The PDK used here is ASAP7 with modified .lib files: the timing, capacitance and power values were changed, while the .lef, .gds and wire RC files are unchanged. All results below are for the modified .lib, and differ from what the original PDK gives.

$ cat config.mk
export PLATFORM = asap7
export DESIGN_NAME = collision_engine
export DESIGN_NICKNAME = d
export VERILOG_FILES = /design/src/rtl/pong_pkg.sv /design/src/rtl/aabb_overlap.sv /design/src/rtl/collision_engine.sv
export SDC_FILE = /design/constraint.sdc
export NUM_CORES = 1
export LEC_CHECK = 0
export BUFFER_PORTS_ARGS = -buffer_cell BUFx2_ASAP7_75t_R
export CAP_MARGIN = 20
export CORE_ASPECT_RATIO = 1.1
export CORE_MARGIN = 1
export CORE_UTILIZATION = 50
export CORNER = WC
export DETAILED_ROUTE_END_ITERATION = 8
export PLACE_DENSITY_LB_ADDON = 0.15
export SYNTH_ARGS = -nofsm -noshare
export SYNTH_HDL_FRONTEND = slang
export SYNTH_HIERARCHICAL = 1
export SYNTH_MINIMUM_KEEP_SIZE = 0
export SYNTH_SLANG_ARGS = --single-unit
export WC_NLDM_LIB_FILES = /design/modified/asap7sc7p5t_AO_RVT_SS_nldm_211120.lib /design/modified/asap7sc7p5t_INVBUF_RVT_SS_nldm_220122.lib /design/modified/asap7sc7p5t_OA_RVT_SS_nldm_211120.lib /design/modified/asap7sc7p5t_SIMPLE_RVT_SS_nldm_211120.lib /design/modified/asap7sc7p5t_SEQ_RVT_SS_nldm_220123.lib
$ cat constraint.sdc
# times in ps, capacitances in fF
create_clock -name clk -period 1290 [get_ports clk]
set_input_delay 258 -clock clk [delete_from_list [all_inputs] [get_ports clk]]
set_output_delay 258 -clock clk [all_outputs]
set_load 0.5 [all_outputs]
$ cat src/rtl/pong_pkg.sv
// Shared definitions for the pong collision engine: controller states,
// wall_hit bit positions and hit_zone encodings.
package pong_pkg;

    typedef enum logic [1:0] {
        ST_IDLE    = 2'd0,
        ST_EVAL    = 2'd1,
        ST_RESOLVE = 2'd2,
        ST_SERVE   = 2'd3
    } engine_state_t;

    localparam int WALL_BOTTOM = 0;
    localparam int WALL_RIGHT  = 1;
    localparam int WALL_TOP    = 2;
    localparam int WALL_LEFT   = 3;

    localparam logic [1:0] ZONE_NONE   = 2'b00;
    localparam logic [1:0] ZONE_TOP    = 2'b01;
    localparam logic [1:0] ZONE_MIDDLE = 2'b10;
    localparam logic [1:0] ZONE_BOTTOM = 2'b11;

endpackage

$ cat src/rtl/aabb_overlap.sv
// Axis-aligned rectangle overlap test; edges that merely touch count as overlap.
// Sums are one bit wider than the coordinates so they never wrap.
module aabb_overlap #(
    parameter int COORD_W = 11
) (
    input  logic [COORD_W-1:0] a_x,
    input  logic [COORD_W-1:0] a_y,
    input  logic [COORD_W-1:0] a_w,
    input  logic [COORD_W-1:0] a_h,
    input  logic [COORD_W-1:0] b_x,
    input  logic [COORD_W-1:0] b_y,
    input  logic [COORD_W-1:0] b_w,
    input  logic [COORD_W-1:0] b_h,
    output logic               overlap
);

    logic [COORD_W:0] a_right, a_bottom, b_right, b_bottom;

    assign a_right  = {1'b0, a_x} + {1'b0, a_w};
    assign a_bottom = {1'b0, a_y} + {1'b0, a_h};
    assign b_right  = {1'b0, b_x} + {1'b0, b_w};
    assign b_bottom = {1'b0, b_y} + {1'b0, b_h};

    assign overlap = (a_right >= {1'b0, b_x}) && ({1'b0, a_x} <= b_right) &&
                     (a_bottom >= {1'b0, b_y}) && ({1'b0, a_y} <= b_bottom);

endmodule

$ cat src/rtl/collision_engine.sv
// Per-frame pong collision engine: latches the ball and paddles on frame_tick,
// evaluates walls and paddles, then resolves direction, scoring and serve hold.
module collision_engine
    import pong_pkg::*;
#(
    parameter int COORD_W      = 11,
    parameter int SCREEN_W     = 640,
    parameter int SCREEN_H     = 480,
    parameter int MARGIN       = 10,
    parameter int LOCK_FRAMES  = 4,
    parameter int SERVE_FRAMES = 60
) (
    input  logic               clk,
    input  logic               rst,
    input  logic               frame_tick,
    input  logic [COORD_W-1:0] ball_x,
    input  logic [COORD_W-1:0] ball_y,
    input  logic [COORD_W-1:0] ball_w,
    input  logic [COORD_W-1:0] ball_h,
    input  logic [COORD_W-1:0] padl_x,
    input  logic [COORD_W-1:0] padl_y,
    input  logic [COORD_W-1:0] padl_w,
    input  logic [COORD_W-1:0] padl_h,
    input  logic [COORD_W-1:0] padr_x,
    input  logic [COORD_W-1:0] padr_y,
    input  logic [COORD_W-1:0] padr_w,
    input  logic [COORD_W-1:0] padr_h,
    output logic [3:0]         wall_hit,
    output logic               dir_x,
    output logic               dir_y,
    output logic               hit_l,
    output logic               hit_r,
    output logic               score_l,
    output logic               score_r,
    output logic               bounce_y,
    output logic               evt_valid,
    output logic [1:0]         hit_zone,
    output logic               serve_hold,
    output logic               overrun
);

    localparam int LOCK_W  = $clog2(LOCK_FRAMES + 1);
    localparam int SERVE_W = $clog2(SERVE_FRAMES + 1);

    localparam logic [COORD_W:0] EDGE_LIM  = (COORD_W+1)'(MARGIN);
    localparam logic [COORD_W:0] RIGHT_LIM = (COORD_W+1)'(SCREEN_W - MARGIN);
    localparam logic [COORD_W:0] BOT_LIM   = (COORD_W+1)'(SCREEN_H - MARGIN);

    engine_state_t state;

    logic [COORD_W-1:0] b_x, b_y, b_w, b_h;
    logic [COORD_W-1:0] l_x, l_y, l_w, l_h;
    logic [COORD_W-1:0] r_x, r_y, r_w, r_h;

    logic               top_q, bot_q, left_q, right_q;
    logic               ovl_l_q, ovl_r_q;
    logic [1:0]         zone_l_q, zone_r_q;

    logic [LOCK_W-1:0]  lockout;
    logic [SERVE_W-1:0] serve_cnt;

    logic               ovl_l, ovl_r;
    logic [COORD_W:0]   ball_right, ball_bottom, centre;

    logic               take_l, take_r, any_hit, goal_l, goal_r;
    logic               next_dir_y, next_bounce;

    aabb_overlap #(.COORD_W(COORD_W)) u_overlap_l (
        .a_x(b_x), .a_y(b_y), .a_w(b_w), .a_h(b_h),
        .b_x(l_x), .b_y(l_y), .b_w(l_w), .b_h(l_h),
        .overlap(ovl_l)
    );

    aabb_overlap #(.COORD_W(COORD_W)) u_overlap_r (
        .a_x(b_x), .a_y(b_y), .a_w(b_w), .a_h(b_h),
        .b_x(r_x), .b_y(r_y), .b_w(r_w), .b_h(r_h),
        .overlap(ovl_r)
    );

    assign ball_right  = {1'b0, b_x} + {1'b0, b_w};
    assign ball_bottom = {1'b0, b_y} + {1'b0, b_h};
    assign centre      = {1'b0, b_y} + {2'b0, b_h[COORD_W-1:1]};

    // Quarter-height bands at each end of the paddle; everything between is middle.
    function automatic logic [1:0] zone_of(input logic [COORD_W:0]   c,
                                           input logic [COORD_W-1:0] py,
                                           input logic [COORD_W-1:0] ph);
        logic [COORD_W:0] quarter, top_lim, bot_lim;
        quarter = {3'b0, ph[COORD_W-1:2]};
        top_lim = {1'b0, py} + quarter;
        bot_lim = {1'b0, py} + {1'b0, ph} - quarter;
        if (c < top_lim)      return ZONE_TOP;
        else if (c > bot_lim) return ZONE_BOTTOM;
        else                  return ZONE_MIDDLE;
    endfunction

    always_comb begin
        take_r      = ovl_r_q && dir_x && (lockout == '0);
        take_l      = ovl_l_q && !dir_x && (lockout == '0);
        any_hit     = take_r || take_l;
        goal_r      = left_q && !any_hit;
        goal_l      = right_q && !any_hit && !left_q;
        next_dir_y  = dir_y;
        next_bounce = 1'b0;
        if (top_q && !bot_q && !dir_y) begin
            next_dir_y  = 1'b1;
            next_bounce = 1'b1;
        end else if (bot_q && !top_q && dir_y) begin
            next_dir_y  = 1'b0;
            next_bounce = 1'b1;
        end
    end

    always_ff @(posedge clk) begin
        if (rst) begin
            state      <= ST_IDLE;
            wall_hit   <= '0;
            dir_x      <= 1'b1;
            dir_y      <= 1'b1;
            hit_l      <= 1'b0;
            hit_r      <= 1'b0;
            score_l    <= 1'b0;
            score_r    <= 1'b0;
            bounce_y   <= 1'b0;
            evt_valid  <= 1'b0;
            hit_zone   <= ZONE_NONE;
            serve_hold <= 1'b0;
            overrun    <= 1'b0;
            lockout    <= '0;
            serve_cnt  <= '0;
            b_x <= '0; b_y <= '0; b_w <= '0; b_h <= '0;
            l_x <= '0; l_y <= '0; l_w <= '0; l_h <= '0;
            r_x <= '0; r_y <= '0; r_w <= '0; r_h <= '0;
            top_q <= 1'b0; bot_q <= 1'b0; left_q <= 1'b0; right_q <= 1'b0;
            ovl_l_q <= 1'b0; ovl_r_q <= 1'b0;
            zone_l_q <= ZONE_NONE; zone_r_q <= ZONE_NONE;
        end else begin
            hit_l     <= 1'b0;
            hit_r     <= 1'b0;
            score_l   <= 1'b0;
            score_r   <= 1'b0;
            bounce_y  <= 1'b0;
            evt_valid <= 1'b0;
            case (state)
                ST_IDLE: begin
                    if (frame_tick) begin
                        b_x <= ball_x; b_y <= ball_y; b_w <= ball_w; b_h <= ball_h;
                        l_x <= padl_x; l_y <= padl_y; l_w <= padl_w; l_h <= padl_h;
                        r_x <= padr_x; r_y <= padr_y; r_w <= padr_w; r_h <= padr_h;
                        state <= ST_EVAL;
                    end
                end
                ST_EVAL: begin
                    if (frame_tick) overrun <= 1'b1;
                    top_q    <= {1'b0, b_y} <= EDGE_LIM;
                    bot_q    <= ball_bottom >= BOT_LIM;
                    left_q   <= {1'b0, b_x} <= EDGE_LIM;
                    right_q  <= ball_right >= RIGHT_LIM;
                    ovl_l_q  <= ovl_l;
                    ovl_r_q  <= ovl_r;
                    zone_l_q <= zone_of(centre, l_y, l_h);
                    zone_r_q <= zone_of(centre, r_y, r_h);
                    state    <= ST_RESOLVE;
                end
                ST_RESOLVE: begin
                    if (frame_tick) overrun <= 1'b1;
                    wall_hit[WALL_BOTTOM] <= bot_q;
                    wall_hit[WALL_RIGHT]  <= right_q;
                    wall_hit[WALL_TOP]    <= top_q;
                    wall_hit[WALL_LEFT]   <= left_q;
                    hit_l     <= take_l;
                    hit_r     <= take_r;
                    score_l   <= goal_l;
                    score_r   <= goal_r;
                    bounce_y  <= next_bounce;
                    dir_y     <= next_dir_y;
                    evt_valid <= 1'b1;
                    hit_zone  <= take_r ? zone_r_q : (take_l ? zone_l_q : ZONE_NONE);
                    if (take_r)      dir_x <= 1'b0;
                    else if (take_l) dir_x <= 1'b1;
                    else if (goal_r) dir_x <= 1'b0;
                    else if (goal_l) dir_x <= 1'b1;
                    if (any_hit)              lockout <= LOCK_W'(LOCK_FRAMES);
                    else if (lockout != '0)   lockout <= lockout - 1'b1;
                    if (goal_l || goal_r) begin
                        serve_cnt  <= SERVE_W'(SERVE_FRAMES);
                        serve_hold <= 1'b1;
                        state      <= ST_SERVE;
                    end else begin
                        state <= ST_IDLE;
                    end
                end
                ST_SERVE: begin
                    if (frame_tick) begin
                        if (serve_cnt <= SERVE_W'(1)) begin
                            serve_cnt  <= '0;
                            serve_hold <= 1'b0;
                            state      <= ST_IDLE;
                        end else begin
                            serve_cnt <= serve_cnt - 1'b1;
                        end
                    end
                end
                default: state <= ST_IDLE;
            endcase
        end
    end

endmodule

$ cat asap7_excerpts/config.mk
# Excerpt of asap7/config.mk
# The design's config.mk overrides what is set with ?=.
export DONT_USE_CELLS          = *x1p*_ASAP7* *xp*_ASAP7*
export DONT_USE_CELLS          += SDF* ICG*
export IO_PLACER_H             ?= M4
export IO_PLACER_V             ?= M5
export MIN_ROUTING_LAYER       ?= M2
export MIN_CLK_ROUTING_LAYER   ?= M4
export MAX_ROUTING_LAYER       ?= M7
$ cat asap7_excerpts/tech.lef
# Excerpt of asap7/lef/asap7_tech_1x_201209.lef
LAYER M1
  TYPE ROUTING ;
  DIRECTION VERTICAL ;
  PITCH 0.036 ;
  WIDTH 0.018 ;
END M1
LAYER M2
  TYPE ROUTING ;
  DIRECTION HORIZONTAL ;
  WIDTH 0.018 ;
  PITCH 0.045 0.036 ;
END M2
LAYER M3
  TYPE ROUTING ;
  DIRECTION VERTICAL ;
  PITCH 0.036 ;
  WIDTH 0.018 ;
END M3
LAYER M4
  TYPE ROUTING ;
  DIRECTION HORIZONTAL ;
  PITCH 0.048 ;
  WIDTH 0.024 ;
END M4
LAYER M5
  TYPE ROUTING ;
  DIRECTION VERTICAL ;
  PITCH 0.048 ;
  WIDTH 0.024 ;
END M5
LAYER M6
  TYPE ROUTING ;
  DIRECTION HORIZONTAL ;
  PITCH 0.064 ;
  WIDTH 0.032 ;
END M6
LAYER M7
  TYPE ROUTING ;
  DIRECTION VERTICAL ;
  PITCH 0.064 ;
  WIDTH 0.032 ;
  TYPE ROUTING ;
  DIRECTION VERTICAL ;
END M7
# Excerpt of asap7/lef/asap7sc7p5t_28_R_1x_220121a.lef
SITE asap7sc7p5t
  CLASS CORE ;
  SIZE 0.054 BY 0.270 ;
END asap7sc7p5t
$ cat asap7_excerpts/setRC.tcl
# Excerpt of asap7/setRC.tcl
# Resistance in kohm and capacitance in fF, per um of wire. Final timing uses extracted values instead.
set_layer_rc -layer M2 -resistance 4.62311E-02 -capacitance 1.84542E-01
set_layer_rc -layer M3 -resistance 3.63251E-02 -capacitance 1.53955E-01
set_layer_rc -layer M4 -resistance 2.03083E-02 -capacitance 1.89434E-01
set_layer_rc -layer M5 -resistance 1.93005E-02 -capacitance 1.71593E-01
set_layer_rc -layer M6 -resistance 1.18619E-02 -capacitance 1.76146E-01
set_layer_rc -layer M7 -resistance 1.25311E-02 -capacitance 1.47030E-01
set_wire_rc -signal -resistance 3.23151E-02 -capacitance 1.73323E-01
set_wire_rc -clock -resistance 5.13971E-02 -capacitance 1.44549E-01
$ cat asap7_excerpts/modified/cells.lib
/* Modified .lib (not the original ASAP7 values) */
/* An excerpt, not the whole library; the values are the modified ones that the flow read. It holds,
   for a selection of cell families, the type with the most total area after synthesis. It also
   covers part of the worst setup path after synthesis. Delay tables are given for some arcs of that
   path, cut to the rows and columns near its slews and loads. Of an arc's conditions, only those
   that set its delay on the path are kept. Further tables are examples, with their first few index
   points only. Units and nominal conditions, the same in each file, are given once. Everything else
   is left out. */
/* /design/modified/asap7sc7p5t_AO_RVT_SS_nldm_211120.lib (modified) */
library (asap7sc7p5t_AO_RVT_SS_nldm_211120) {
  delay_model : table_lookup;
  capacitive_load_unit (1,ff);
  leakage_power_unit : "1pW";
  time_unit : "1ps";
  voltage_unit : "1V";
  nom_voltage : 0.63;
  lu_table_template (delay_template_7x7_x1) {
    variable_1 : input_net_transition;
    variable_2 : total_output_net_capacitance;
  }
  cell (AO21x1_ASAP7_75t_R) {
    area : 0.08748;
    leakage_power () {
      value : 1499.84;
    }
    pin (Y) {
      direction : output;
      function : "(A1 * A2) + (B)";
    }
    pin (A1) {
      direction : input;
      capacitance : 0.524796;
    }
    pin (A2) {
      direction : input;
      capacitance : 0.538817;
    }
    pin (B) {
      direction : input;
      capacitance : 0.539724;
    }
  }
  cell (AO221x1_ASAP7_75t_R) {
    area : 0.1458;
    pin (Y) {
      direction : output;
      function : "(A1 * A2) + (B1 * B2) + (C)";
      timing () {
        related_pin : "A1";
        timing_sense : positive_unate;
        timing_type : combinational;
        when : "(A2 * !B1 * !B2 * !C)";
        cell_rise (delay_template_7x7_x1) {
          index_1 ("10, 20");
          index_2 ("0.72, 1.44");
          values ( \
            "50.6854, 58.3526", \
            "54.8547, 62.5115" \
          );
        }
      }
    }
    pin (A1) {
      direction : input;
      capacitance : 0.445898;
    }
    pin (A2) {
      direction : input;
      capacitance : 0.412761;
    }
    pin (B1) {
      direction : input;
      capacitance : 0.493329;
    }
    pin (B2) {
      direction : input;
      capacitance : 0.460082;
    }
    pin (C) {
      direction : input;
      capacitance : 0.456853;
    }
  }
}
/* /design/modified/asap7sc7p5t_INVBUF_RVT_SS_nldm_220122.lib (modified) */
library (asap7sc7p5t_INVBUF_RVT_SS_nldm_211120) {
  lu_table_template (delay_template_7x7_x1) {
    variable_1 : input_net_transition;
    variable_2 : total_output_net_capacitance;
  }
  cell (BUFx2_ASAP7_75t_R) {
    area : 0.0729;
    leakage_power () {
      value : 1584.16;
    }
    pin (Y) {
      direction : output;
      function : "A";
      timing () {
        related_pin : "A";
        timing_sense : positive_unate;
        timing_type : combinational;
        cell_fall (delay_template_7x7_x1) {
          index_1 ("10, 20");
          index_2 ("1.44, 2.88, 5.76");
          values ( \
            "43.7199, 50.6219, 62.4089", \
            "49.108, 56.0344, 67.8057" \
          );
        }
      }
    }
    pin (A) {
      direction : input;
      capacitance : 0.481175;
    }
  }
  cell (INVx1_ASAP7_75t_R) {
    area : 0.04374;
    leakage_power () {
      value : 1117.31;
    }
    pin (Y) {
      direction : output;
      function : "!A";
      timing () {
        related_pin : "A";
        timing_sense : negative_unate;
        timing_type : combinational;
        cell_rise (delay_template_7x7_x1) {
          index_1 ("20, 40, 80");
          index_2 ("0.72, 1.44");
          values ( \
            "23.7276, 31.2449", \
            "31.4616, 41.8489", \
            "41.6986, 56.1623" \
          );
        }
      }
    }
    pin (A) {
      direction : input;
      capacitance : 0.434075;
    }
  }
}
/* /design/modified/asap7sc7p5t_OA_RVT_SS_nldm_211120.lib (modified) */
library (asap7sc7p5t_OA_RVT_SS_nldm_211120) {
  lu_table_template (delay_template_7x7_x1) {
    variable_1 : input_net_transition;
    variable_2 : total_output_net_capacitance;
  }
  power_lut_template (power_template_7x7_x1) {
    variable_1 : input_transition_time;
    variable_2 : total_output_net_capacitance;
  }
  cell (OA211x2_ASAP7_75t_R) {
    area : 0.11664;
    leakage_power () {
      value : 3254.84;
    }
    pin (Y) {
      direction : output;
      function : "(A1 * B * C) + (A2 * B * C)";
      timing () {
        related_pin : "B";
        timing_sense : positive_unate;
        timing_type : combinational;
        when : "(A1 * !A2 * C)";
        cell_rise (delay_template_7x7_x1) {
          index_1 ("40, 80, 160");
          index_2 ("1.44, 2.88");
          values ( \
            "51.4508, 58.4012", \
            "60.9247, 67.9695", \
            "74.3768, 81.6949" \
          );
        }
      }
      internal_power () {
        related_pin : "C";
        when : "(!A1 * A2 * B)";
        rise_power (power_template_7x7_x1) {
          index_1 ("5, 10");
          index_2 ("1.44, 2.88, 5.76");
          values ( \
            "0.109595, 0.112467, 0.116551", \
            "0.10908, 0.11196, 0.116082" \
          );
        }
      }
    }
    pin (A1) {
      direction : input;
      capacitance : 0.416317;
    }
    pin (A2) {
      direction : input;
      capacitance : 0.442891;
    }
    pin (B) {
      direction : input;
      capacitance : 0.335747;
    }
    pin (C) {
      direction : input;
      capacitance : 0.345144;
    }
  }
}
/* /design/modified/asap7sc7p5t_SIMPLE_RVT_SS_nldm_211120.lib (modified) */
library (asap7sc7p5t_SIMPLE_RVT_SS_nldm_211120) {
  lu_table_template (delay_template_7x7_x1) {
    variable_1 : input_net_transition;
    variable_2 : total_output_net_capacitance;
  }
  power_lut_template (power_template_7x7_x1) {
    variable_1 : input_transition_time;
    variable_2 : total_output_net_capacitance;
  }
  cell (AND2x2_ASAP7_75t_R) {
    area : 0.08748;
    leakage_power () {
      value : 3500.61;
    }
    pin (Y) {
      direction : output;
      function : "(A * B)";
    }
    pin (A) {
      direction : input;
      capacitance : 0.380372;
    }
    pin (B) {
      direction : input;
      capacitance : 0.41683;
    }
  }
  cell (AND3x1_ASAP7_75t_R) {
    area : 0.08748;
    pin (Y) {
      direction : output;
      function : "(A * B * C)";
      timing () {
        related_pin : "B";
        timing_sense : positive_unate;
        timing_type : combinational;
        cell_rise (delay_template_7x7_x1) {
          index_1 ("5, 10, 20");
          index_2 ("1.44, 2.88");
          values ( \
            "52.2245, 65.7644", \
            "53.8964, 67.4206", \
            "57.0717, 70.6081" \
          );
        }
      }
    }
    pin (A) {
      direction : input;
      capacitance : 0.466368;
    }
    pin (B) {
      direction : input;
      capacitance : 0.434463;
    }
    pin (C) {
      direction : input;
      capacitance : 0.433792;
    }
  }
  cell (FAx1_ASAP7_75t_R) {
    area : 0.20412;
    pin (CON) {
      direction : output;
      function : "(!A * !B) + (!A * !CI) + (!B * !CI)";
      timing () {
        related_pin : "CI";
        timing_sense : negative_unate;
        timing_type : combinational;
        when : "(A * !B)";
        cell_fall (delay_template_7x7_x1) {
          index_1 ("20, 40");
          index_2 ("0.72, 1.44, 2.88");
          values ( \
            "33.0921, 41.7177, 58.8774", \
            "42.1343, 50.8838, 67.6445" \
          );
        }
      }
    }
    pin (SN) {
      direction : output;
      function : "(A * B * !CI) + (A * !B * CI) + (!A * B * CI) + (!A * !B * !CI)";
    }
    pin (A) {
      direction : input;
      capacitance : 1.41239;
    }
    pin (B) {
      direction : input;
      capacitance : 1.54541;
    }
    pin (CI) {
      direction : input;
      capacitance : 1.17272;
    }
  }
  cell (MAJx2_ASAP7_75t_R) {
    area : 0.13122;
    leakage_power () {
      value : 2771.37;
    }
    pin (Y) {
      direction : output;
      function : "(A * B) + (A * C) + (B * C)";
    }
    pin (A) {
      direction : input;
      capacitance : 0.466939;
    }
    pin (B) {
      direction : input;
      capacitance : 0.878833;
    }
    pin (C) {
      direction : input;
      capacitance : 0.741402;
    }
  }
  cell (NAND2x1_ASAP7_75t_R) {
    area : 0.08748;
    leakage_power () {
      value : 979.104;
    }
    pin (Y) {
      direction : output;
      function : "(!A) + (!B)";
      timing () {
        related_pin : "B";
        timing_sense : negative_unate;
        timing_type : combinational;
        cell_rise (delay_template_7x7_x1) {
          index_1 ("40, 80, 160");
          index_2 ("1.44, 2.88");
          values ( \
            "34.0897, 45.4981", \
            "45.6022, 61.0456", \
            "61.5678, 82.9786" \
          );
        }
      }
    }
    pin (A) {
      direction : input;
      capacitance : 0.91565;
    }
    pin (B) {
      direction : input;
      capacitance : 0.9152;
    }
  }
  cell (NOR2x1_ASAP7_75t_R) {
    area : 0.08748;
    leakage_power () {
      value : 1244.33;
    }
    pin (Y) {
      direction : output;
      function : "(!A * !B)";
      timing () {
        related_pin : "A";
        timing_sense : negative_unate;
        timing_type : combinational;
        cell_rise (delay_template_7x7_x1) {
          index_1 ("5, 10, 20");
          index_2 ("0.72, 1.44, 2.88");
          values ( \
            "24.1243, 32.169, 48.0828", \
            "26.9479, 35.0522, 51.0314", \
            "31.8358, 40.0007, 56.0771" \
          );
        }
      }
    }
    pin (A) {
      direction : input;
      capacitance : 0.742762;
    }
    pin (B) {
      direction : input;
      capacitance : 0.754967;
    }
  }
  cell (OR2x2_ASAP7_75t_R) {
    area : 0.08748;
    pin (Y) {
      direction : output;
      function : "(A) + (B)";
      timing () {
        related_pin : "A";
        timing_sense : positive_unate;
        timing_type : combinational;
        cell_fall (delay_template_7x7_x1) {
          index_1 ("40, 80");
          index_2 ("1.44, 2.88");
          values ( \
            "56.6828, 63.344", \
            "66.6931, 73.7196" \
          );
        }
      }
    }
    pin (A) {
      direction : input;
      capacitance : 0.335854;
    }
    pin (B) {
      direction : input;
      capacitance : 0.345643;
    }
  }
  cell (OR3x1_ASAP7_75t_R) {
    area : 0.08748;
    leakage_power () {
      value : 1730.51;
    }
    pin (Y) {
      direction : output;
      function : "(A) + (B) + (C)";
    }
    pin (A) {
      direction : input;
      capacitance : 0.389917;
    }
    pin (B) {
      direction : input;
      capacitance : 0.362741;
    }
    pin (C) {
      direction : input;
      capacitance : 0.363111;
    }
  }
  cell (XNOR2x1_ASAP7_75t_R) {
    area : 0.17496;
    pin (Y) {
      direction : output;
      function : "(A * B) + (!A * !B)";
      timing () {
        related_pin : "A";
        timing_sense : positive_unate;
        timing_type : combinational;
        when : "B";
        cell_rise (delay_template_7x7_x1) {
          index_1 ("40, 80, 160");
          index_2 ("0.72, 1.44");
          values ( \
            "54.3549, 58.922", \
            "68.1062, 72.8824", \
            "87.5176, 92.639" \
          );
        }
      }
    }
    pin (A) {
      direction : input;
      capacitance : 1.3931;
    }
    pin (B) {
      direction : input;
      capacitance : 1.40192;
    }
  }
  cell (XNOR2x2_ASAP7_75t_R) {
    area : 0.16038;
    leakage_power () {
      value : 5247.94;
    }
    pin (Y) {
      direction : output;
      function : "(A * B) + (!A * !B)";
      internal_power () {
        related_pin : "B";
        when : "!A";
        rise_power (power_template_7x7_x1) {
          index_1 ("5, 10");
          index_2 ("1.44, 2.88, 5.76");
          values ( \
            "0.337792, 0.342612, 0.347277", \
            "0.334701, 0.339419, 0.344102" \
          );
        }
      }
    }
    pin (A) {
      direction : input;
      capacitance : 0.902191;
    }
    pin (B) {
      direction : input;
      capacitance : 0.858791;
    }
  }
}
/* /design/modified/asap7sc7p5t_SEQ_RVT_SS_nldm_220123.lib (modified) */
library (asap7sc7p5t_SEQ_RVT_SS_nldm_220123) {
  lu_table_template (delay_template_7x7) {
    variable_1 : input_net_transition;
    variable_2 : total_output_net_capacitance;
  }
  power_lut_template (passive_power_template_7x1) {
    variable_1 : input_transition_time;
  }
  cell (DFFHQNx1_ASAP7_75t_R) {
    area : 0.2916;
    leakage_power () {
      value : 5163.11;
    }
    pin (QN) {
      direction : output;
      function : "IQN";
      timing () {
        related_pin : "CLK";
        timing_sense : non_unate;
        timing_type : rising_edge;
        cell_fall (delay_template_7x7) {
          index_1 ("5, 10");
          index_2 ("2.88, 5.76");
          values ( \
            "101.169, 122.493", \
            "103.209, 124.54" \
          );
        }
      }
    }
    pin (CLK) {
      direction : input;
      capacitance : 0.410907;
      internal_power () {
        when : "(!D * !QN)";
        fall_power (passive_power_template_7x1) {
          index_1 ("5, 10, 20");
          values ( \
            "0.500945, 0.498611, 0.494063" \
          );
        }
      }
    }
    pin (D) {
      direction : input;
      capacitance : 0.482748;
    }
    ff (IQN,IQNN) {
      clocked_on : "CLK";
      next_state : "!D";
    }
  }
}
The following results are with the modified .lib, not the original.
**Yosys cells after proc, flatten, opt, wreduce, memory -nomap -nowiden**

Cells that the tools add are included.
W data, S select, Z words.

- $add $sub $neg: 13
- Order comparisons: 17
- Eq/ne operators: 7
- Multiplexer cells: 30
- Bitwise logic cells: 1
- Reduce and logical (&&, ||, !) cells: 42

Operators with widths:

| cell | count |
|---|---|
| $add A11 B11 Y12 | 6 |
| $ge A12 B11 Y1 | 4 |
| $le A11 B12 Y1 | 4 |
| $add A11 B9 Y12 | 2 |
| $gt A12 B12 Y1 | 2 |
| $lt A12 B12 Y1 | 2 |
| $sub A12 B9 Y12 | 2 |
| $le A11 B4 Y1 const B | 2 |
| $mux W6 | 3 |
| $logic_and A1 B1 Y1 | 17 |
| $mux W2 | 8 |
| $mux W1 | 14 |
| $add A11 B10 Y12 | 1 |
| $ge A12 B10 Y1 const B | 1 |
| $ge A12 B9 Y1 const B | 1 |
| $pmux W6 S2 | 1 |
| $reduce_and A2 Y1 | 5 |
| $ne A2 B2 Y1 const B | 4 |
| $pmux W2 S4 | 1 |
| $le A6 B1 Y1 const B | 1 |
| $logic_not A1 Y1 | 6 |
| $mux W3 | 2 |
| $reduce_and A3 Y1 | 2 |
| $reduce_bool A2 Y1 | 3 |
| other kinds (13) | 16 |

- Register bits: 169
- Input bits: 135

**Depth between registers and ports, before layout**

- Word-level depth: 11
- Depth in mapped cells: 25
- Depth with buffers taken out: 22

**Modules after synthesis**

Netlist, hierarchy kept.

By module, submodules not included:

| module | instances | cells each | area each (um^2) |
|---|---|---|---|
| collision_engine | 1 | 1368 | 166.387 |
| aabb_overlap | 2 | 399 | 46.977 |

**Worst setup path after synthesis**

Ideal clock, no wire load.

- Path type: register to register
- Start: reg b_h[1]
- End: reg zone_l_q[0]
- Data arrival time: 1362.7 ps
- Required time: 1258.0 ps
- Setup slack: -104.7 ps
- Stages on the path, launching flop included: 24
- Path buffers: 3
- Cells stage by stage: DFFHQNx1 > OR2x2 > BUFx2 > FAx1 > INVx1 > MAJx2 > MAJx2 > INVx1 > FAx1 > MAJx2 > MAJx2 > MAJx2 > MAJx2 > FAx1 > BUFx2 > NAND2x1 > NAND2x1 > XNOR2x1 > OA211x2 > AND3x1 > AND2x2 > AO221x1 > AO32x1 > BUFx3

- Word-level cells in the longest chain between the ends: 4

Ends and longest elaborated chain:

| element | RTL line | text |
|---|---|---|
| start: declaration | collision_engine.sv:51 | `logic [COORD_W-1:0] b_x, b_y, b_w, b_h;` |
| start signal: assignment | collision_engine.sv:147 | `b_x <= ball_x; b_y <= ball_y; b_w <= ball_w; b_h <= ball_h;` |
| $add A11 B10 Y12 * | collision_engine.sv:82 | `assign centre = {1'b0, b_y} + {2'b0, b_h[COORD_W-1:1]};` |
| $gt A12 B12 Y1 | collision_engine.sv:93 | `else if (c > bot_lim) return ZONE_BOTTOM;` |
| $mux W1 | collision_engine.sv:93 |  |
| $mux W2 * | collision_engine.sv:92 | `if (c < top_lim) return ZONE_TOP;` |
| end signal: assignment | collision_engine.sv:161 | `zone_l_q <= zone_of(centre, l_y, l_h);` |
| end: declaration | collision_engine.sv:57 | `logic [1:0] zone_l_q, zone_r_q;` |

Mark *: on every way between the ends. The rest lies on a longest branch, timed or not.
A chain may end at the register's enable or synchronous reset.

**Final worst setup path**

- Start: reg b_y[0]
- End: reg zone_l_q[0]

- Word-level cells in the longest chain between the ends: 4

Ends and longest elaborated chain:

| element | RTL line |
|---|---|
| start: declaration | collision_engine.sv:51 |
| start signal: assignment | collision_engine.sv:147 |
| $add A11 B10 Y12 * | collision_engine.sv:82 |
| $gt A12 B12 Y1 | collision_engine.sv:93 |
| $mux W1 | collision_engine.sv:93 |
| $mux W2 * | collision_engine.sv:92 |

Marks and branches as above.

**The excerpt's cells in the synthesized netlist**

Cells by type:

| cell | count | area of all instances (um^2) |
|---|---|---|
| DFFHQNx1 | 169 | 49.280 |
| XNOR2x2 | 153 | 24.538 |
| OA211x2 | 178 | 20.762 |
| MAJx2 | 156 | 20.470 |
| BUFx2 | 222 | 16.184 |
| NAND2x1 | 182 | 15.921 |
| INVx1 | 288 | 12.597 |
| FAx1 | 53 | 10.818 |
| AO21x1 | 99 | 8.661 |
| AND2x2 | 67 | 5.861 |
| NOR2x1 | 45 | 3.937 |
| OR3x1 | 45 | 3.937 |
| OR2x2 | 42 | 3.674 |
| AND3x1 | 40 | 3.499 |
| AO221x1 | 18 | 2.624 |
| XNOR2x1 | 11 | 1.925 |
| other types (29) | 398 | 55.652 |
| all cells | 2166 | 260.340 |

**Worst setup path after synthesis, arc by arc**

Ideal clock, no wire load.

- Path type: register to register
- Clock arrival at the launching flip-flop: 0.0 ps

Arc by arc:

| cell | pins | edges | slew at the input (ps) | fanout | output load (fF) | arc delay (ps) |
|---|---|---|---|---|---|---|
| DFFHQNx1 | CLK->QN | rise->fall | 0.0 | 5 | 4.05 | 107.8 |
| OR2x2 | A->Y | fall->fall | 73.7 | 1 | 0.48 | 60.5 |
| BUFx2 | A->Y | fall->fall | 18.7 | 1 | 1.17 | 47.1 |
| FAx1 | CI->CON | fall->rise | 20.4 | 1 | 0.43 | 37.7 |
| INVx1 | A->Y | rise->fall | 77.2 | 2 | 1.91 | 55.3 |
| MAJx2 | C->Y | fall->fall | 58.6 | 1 | 0.74 | 69.6 |
| MAJx2 | C->Y | fall->fall | 23.6 | 1 | 0.43 | 56.8 |
| INVx1 | A->Y | fall->rise | 21.4 | 1 | 1.17 | 29.1 |
| FAx1 | CI->CON | rise->fall | 35.9 | 2 | 1.17 | 45.8 |
| MAJx2 | C->Y | fall->fall | 92.8 | 1 | 0.74 | 78.4 |
| MAJx2 | C->Y | fall->fall | 23.4 | 2 | 1.64 | 62.8 |
| MAJx2 | C->Y | fall->fall | 28.7 | 1 | 0.74 | 60.2 |
| MAJx2 | C->Y | fall->fall | 21.6 | 1 | 1.17 | 59.8 |
| FAx1 | CI->CON | fall->rise | 25.2 | 1 | 0.48 | 40.5 |
| BUFx2 | A->Y | rise->rise | 77.7 | 7 | 4.35 | 84.6 |
| NAND2x1 | B->Y | rise->fall | 57.0 | 7 | 5.57 | 55.9 |
| NAND2x1 | B->Y | fall->rise | 93.0 | 2 | 2.16 | 56.5 |
| XNOR2x1 | A->Y | rise->rise | 65.7 | 2 | 0.82 | 63.9 |
| OA211x2 | B->Y | rise->rise | 50.4 | 1 | 0.43 | 49.0 |
| AND3x1 | B->Y | rise->rise | 17.4 | 3 | 1.76 | 59.2 |
| AND2x2 | A->Y | rise->rise | 45.2 | 1 | 0.44 | 45.3 |
| AO221x1 | A1->Y | rise->rise | 16.5 | 1 | 0.44 | 50.4 |
| AO32x1 | A3->Y | rise->rise | 23.1 | 1 | 0.56 | 46.8 |
| BUFx3 | A->Y | rise->rise | 26.1 | 1 | 0.48 | 39.8 |

- Data arrival time: 1362.7 ps
- Required time: 1258.0 ps
- Setup slack: -104.7 ps

The following results are with the modified .lib, not the original.
==> out/summary.txt <==
Crit Path Max Fanout: 7
CP top delay family: adder cells
CTS Sinks: 169
Post-Syn Instances: 2166
Multi-input logic area: 181 um^2
Worst Skew: 15.2 ps
Vias after detailed routing: 18200
Final Hold Fails: 0
Core Rows: 88
Longest Clk Path Bufs: 2
Synth unique cells: 45
Worst path bufs/invs: 4
P per Cell Area: 2230 nW/um^2
Share of layout cells above drive strength 1: 48.2%
Most frequent CP cell: MAJx2
Starting Density: 50.5%
Diode count: 0
Compound-gate portion of the synthesized area: 23.5%
Critical path required time: 1440 ps
Clock-pin slew on the worst setup and hold paths: 34 ps
Worst rel slew slack: 4.80%
Syn Area/Cell: 0.120 um^2
Syn_nets: 2354
Worst path max stage delay: 92 ps
Power Total: 0.000609 W
YS warnings: 34
Simple-gate portion of the synthesized area: 17.8%
Leakage: 4120 nW
Worst path cell trace: OR2x2, FAx1, INVx1, MAJx2, MAJx2, INVx3, FAx1, MAJx2, MAJx2, MAJx2, MAJx2, FAx1, BUFx3, OR3x1, OR3x1, INVx1, OR3x1, AND3x1, OA21x2, OA21x2, AOI221x1, AO21x1, AO32x1
Post-synthesis cell area: 260 um^2
Max VDD drop: 0.00126 V
Worst-skew pair later-pin latency: 186 ps
Adder-cell share of the synthesized area: 12.0%
DP HPWL: 4420 um
WS Path Type: flip-flop to flip-flop
GPL Wtd Cong: 0.576
DR DRC count: 0
Routed WL per cell: 2.36 um
Max-slew violations: 0
Cts hold-fix bufs: 0
Total core area: 516 um^2
Status: finished clean
Setup crit start kind: flip-flop
F_max: 788 MHz
Vias in the first global route: 17000
Port buffer count: 150
Sequential Area: 49.3 um^2
Die Ht: 25.9 um
Io pins: 151
TritonCTS clock tree: built
Hold crit path type: flip-flop to flip-flop
Post-Route WL: 5530 um
Critical path arrival: 1419 ps
Critical Path Slowest Stage Cell: DFFHQNx1
Seq/Total Area, Yosys: 18.9%
Top_reg_cell synth: DFFHQNx1
Die Area: 616 um^2
RSZ-0062 raised after global routing: yes
Xor/xnor cell area share of the yosys netlist: 16.2%
Asr flop ratio synth: 0%
Total congestion overflow: 0
Setup Slack @ Placement: 4.22 ps
Die Wd: 23.8 um
Fin nets: 2346
Synth Register Bits: 169
Largest net degree at the start of global routing: 97
Drt pass-1 iters: 4
Final setup viols: 0
Crit share post-route: 98.3%
Minimum clock period: 1269 ps
Syn-to-layout area delta: 4.91%
Maxcap violations: 0
CP Capture Type: flip-flop
Vias per cell: 7.74
First-pass GRT wire length: 8560 um
Fillers: 2750
DRT antenna net count: 0
Total GRT Usage: 10.8%
Worst Tran Pin Value: 305 ps
H-tree depth: 4
Final WS setup: 21.4 ps
Setup TNS: 0 ps
1st-iter DRT viols: 418
CTS Buf Count: 17
Main combinational cell family by area after synthesis: compound AO/OA/AOI/OAI gates
Root Driver: BUFx8
-- flip-flops by register name (all words and copies together), names as in the netlist, 2 cells and up --
name	cells
lockout	3
b_w	11
l_y	11
r_y	11
hit_zone	2
l_w	11
wall_hit	4
state	2
zone_l_q	2
l_x	11
l_h	11
r_x	11
serve_cnt	6
zone_r_q	2
b_h	11
r_w	11
b_x	11
r_h	11
b_y	11
-- cell usage in the layout (no fill, tap or decap), types with 19 or more instances in the layout --
master    synthesis  final
OA22x2           26     26
XNOR2x2         153    153
OA211x2         178    178
AOI211x1         19     19
OA21x2           46     46
BUFx3             6     51
OR3x1            45     45
BUFx2           222    150
AO22x1           27     27
MAJx2           156    156
AO21x1           99     99
NAND2x1         182    179
NOR2x1           45     45
AND3x1           40     40
INVx1           288    283
DFFHQNx1        169    169
AND2x2           67     67
AND4x1           37     37
OR2x2            42     42
XOR2x2           98     98
FAx1             53     53
-- final timing paths --
kind         depth (start not counted)  slack, ps                 from                  endpoint
max                                 23         21  b_y[0]$_SDFFE_PP0P_  zone_l_q[0]$_SDFFE_PP0P_
min                                  1        112  left_q$_SDFFE_PP0P_        score_l$_SDFF_PP0_
max reg2reg                         23         21  b_y[0]$_SDFFE_PP0P_  zone_l_q[0]$_SDFFE_PP0P_
min reg2reg                          1        112  left_q$_SDFFE_PP0P_        score_l$_SDFF_PP0_
-- stage by stage --
step | hold slack [ps] | area (um^2) | util (%) | std cells
after floorplan | 104 | 261 | - | 2166
after global placement | 113 | 264 | 51.1 | 2306
after detailed placement | 113 | 264 | 51.1 | 2306
after CTS | 113 | 272 | 52.8 | 2339
after global routing | 114 | 273 | 53.0 | 2347
final | 112 | 273 | 53.0 | 2347
-- cells by family (layout without fill, tap and decap cells) --
logic type	after synthesis	after routing
adder cells (fa/ha/maj)	209	209
XOR/XNOR	262	262
AO/OA/AOI/OAI	502	502
buffers and inverters	522	527
flip-flops	169	169
AND/OR/NAND/NOR	502	502
-- Yosys cell counts (19+ instances only) --
cell type	instances	area, um^2
AO21x1	99	8.66
AND4x1	37	3.78
OA22x2	26	3.79
MAJx2	156	20.5
XOR2x2	98	15.7
AOI211x1	19	3.32
OA21x2	46	4.69
OR3x1	45	3.94
FAx1	53	10.8
BUFx2	222	16.2
NAND2x1	182	15.9
XNOR2x2	153	24.5
AND2x2	67	5.86
OA211x2	178	20.8
INVx1	288	12.6
AO22x1	27	3.54
NOR2x1	45	3.94
AND3x1	40	3.50
DFFHQNx1	169	49.3
OR2x2	42	3.67
-- final cells by class --
type                    count  share of cell area [%]
clock inverters            14                    1.11
multi-input cells        1475                    66.3
well taps                 176                    1.88
inverters                 289                    4.69
repair buffers            206                    5.90
clock buffers              18                    2.04
flip-flops and latches    169                    18.0
-- metal layers --
| layer | part of all wire, % | wire length, um | track usage (%) |
|---|---|---|---|
| M2 | 36 | 1980 | 21.6 |
| M3 | 56 | 3100 | 25.4 |
| M4 | 5.7 | 317 | 2.49 |
| M5 | 2.3 | 126 | 2.28 |
| M6 | 0 | 0 | 0 |
| M7 | 0 | 0 | 0 |
-- what timing repair did --
action,in CTS,in global routing
pin swaps,3,5
resized for setup,1,2
endpoints found under the hold margin,0,0
endpoints found under the setup margin,1,3
setup buffers,1,8
-- where the power goes --
part / internal, W / switching, W / total [W]
Combinational: 0.000163 / 0.000144 / 0.000310
Sequential: 0.000151 / 0.0000140 / 0.000166
Clock: 0.0000772 / 0.0000568 / 0.000134
Total: 0.000391 / 0.000214 / 0.000609
(Power assumes the default switching activity.)
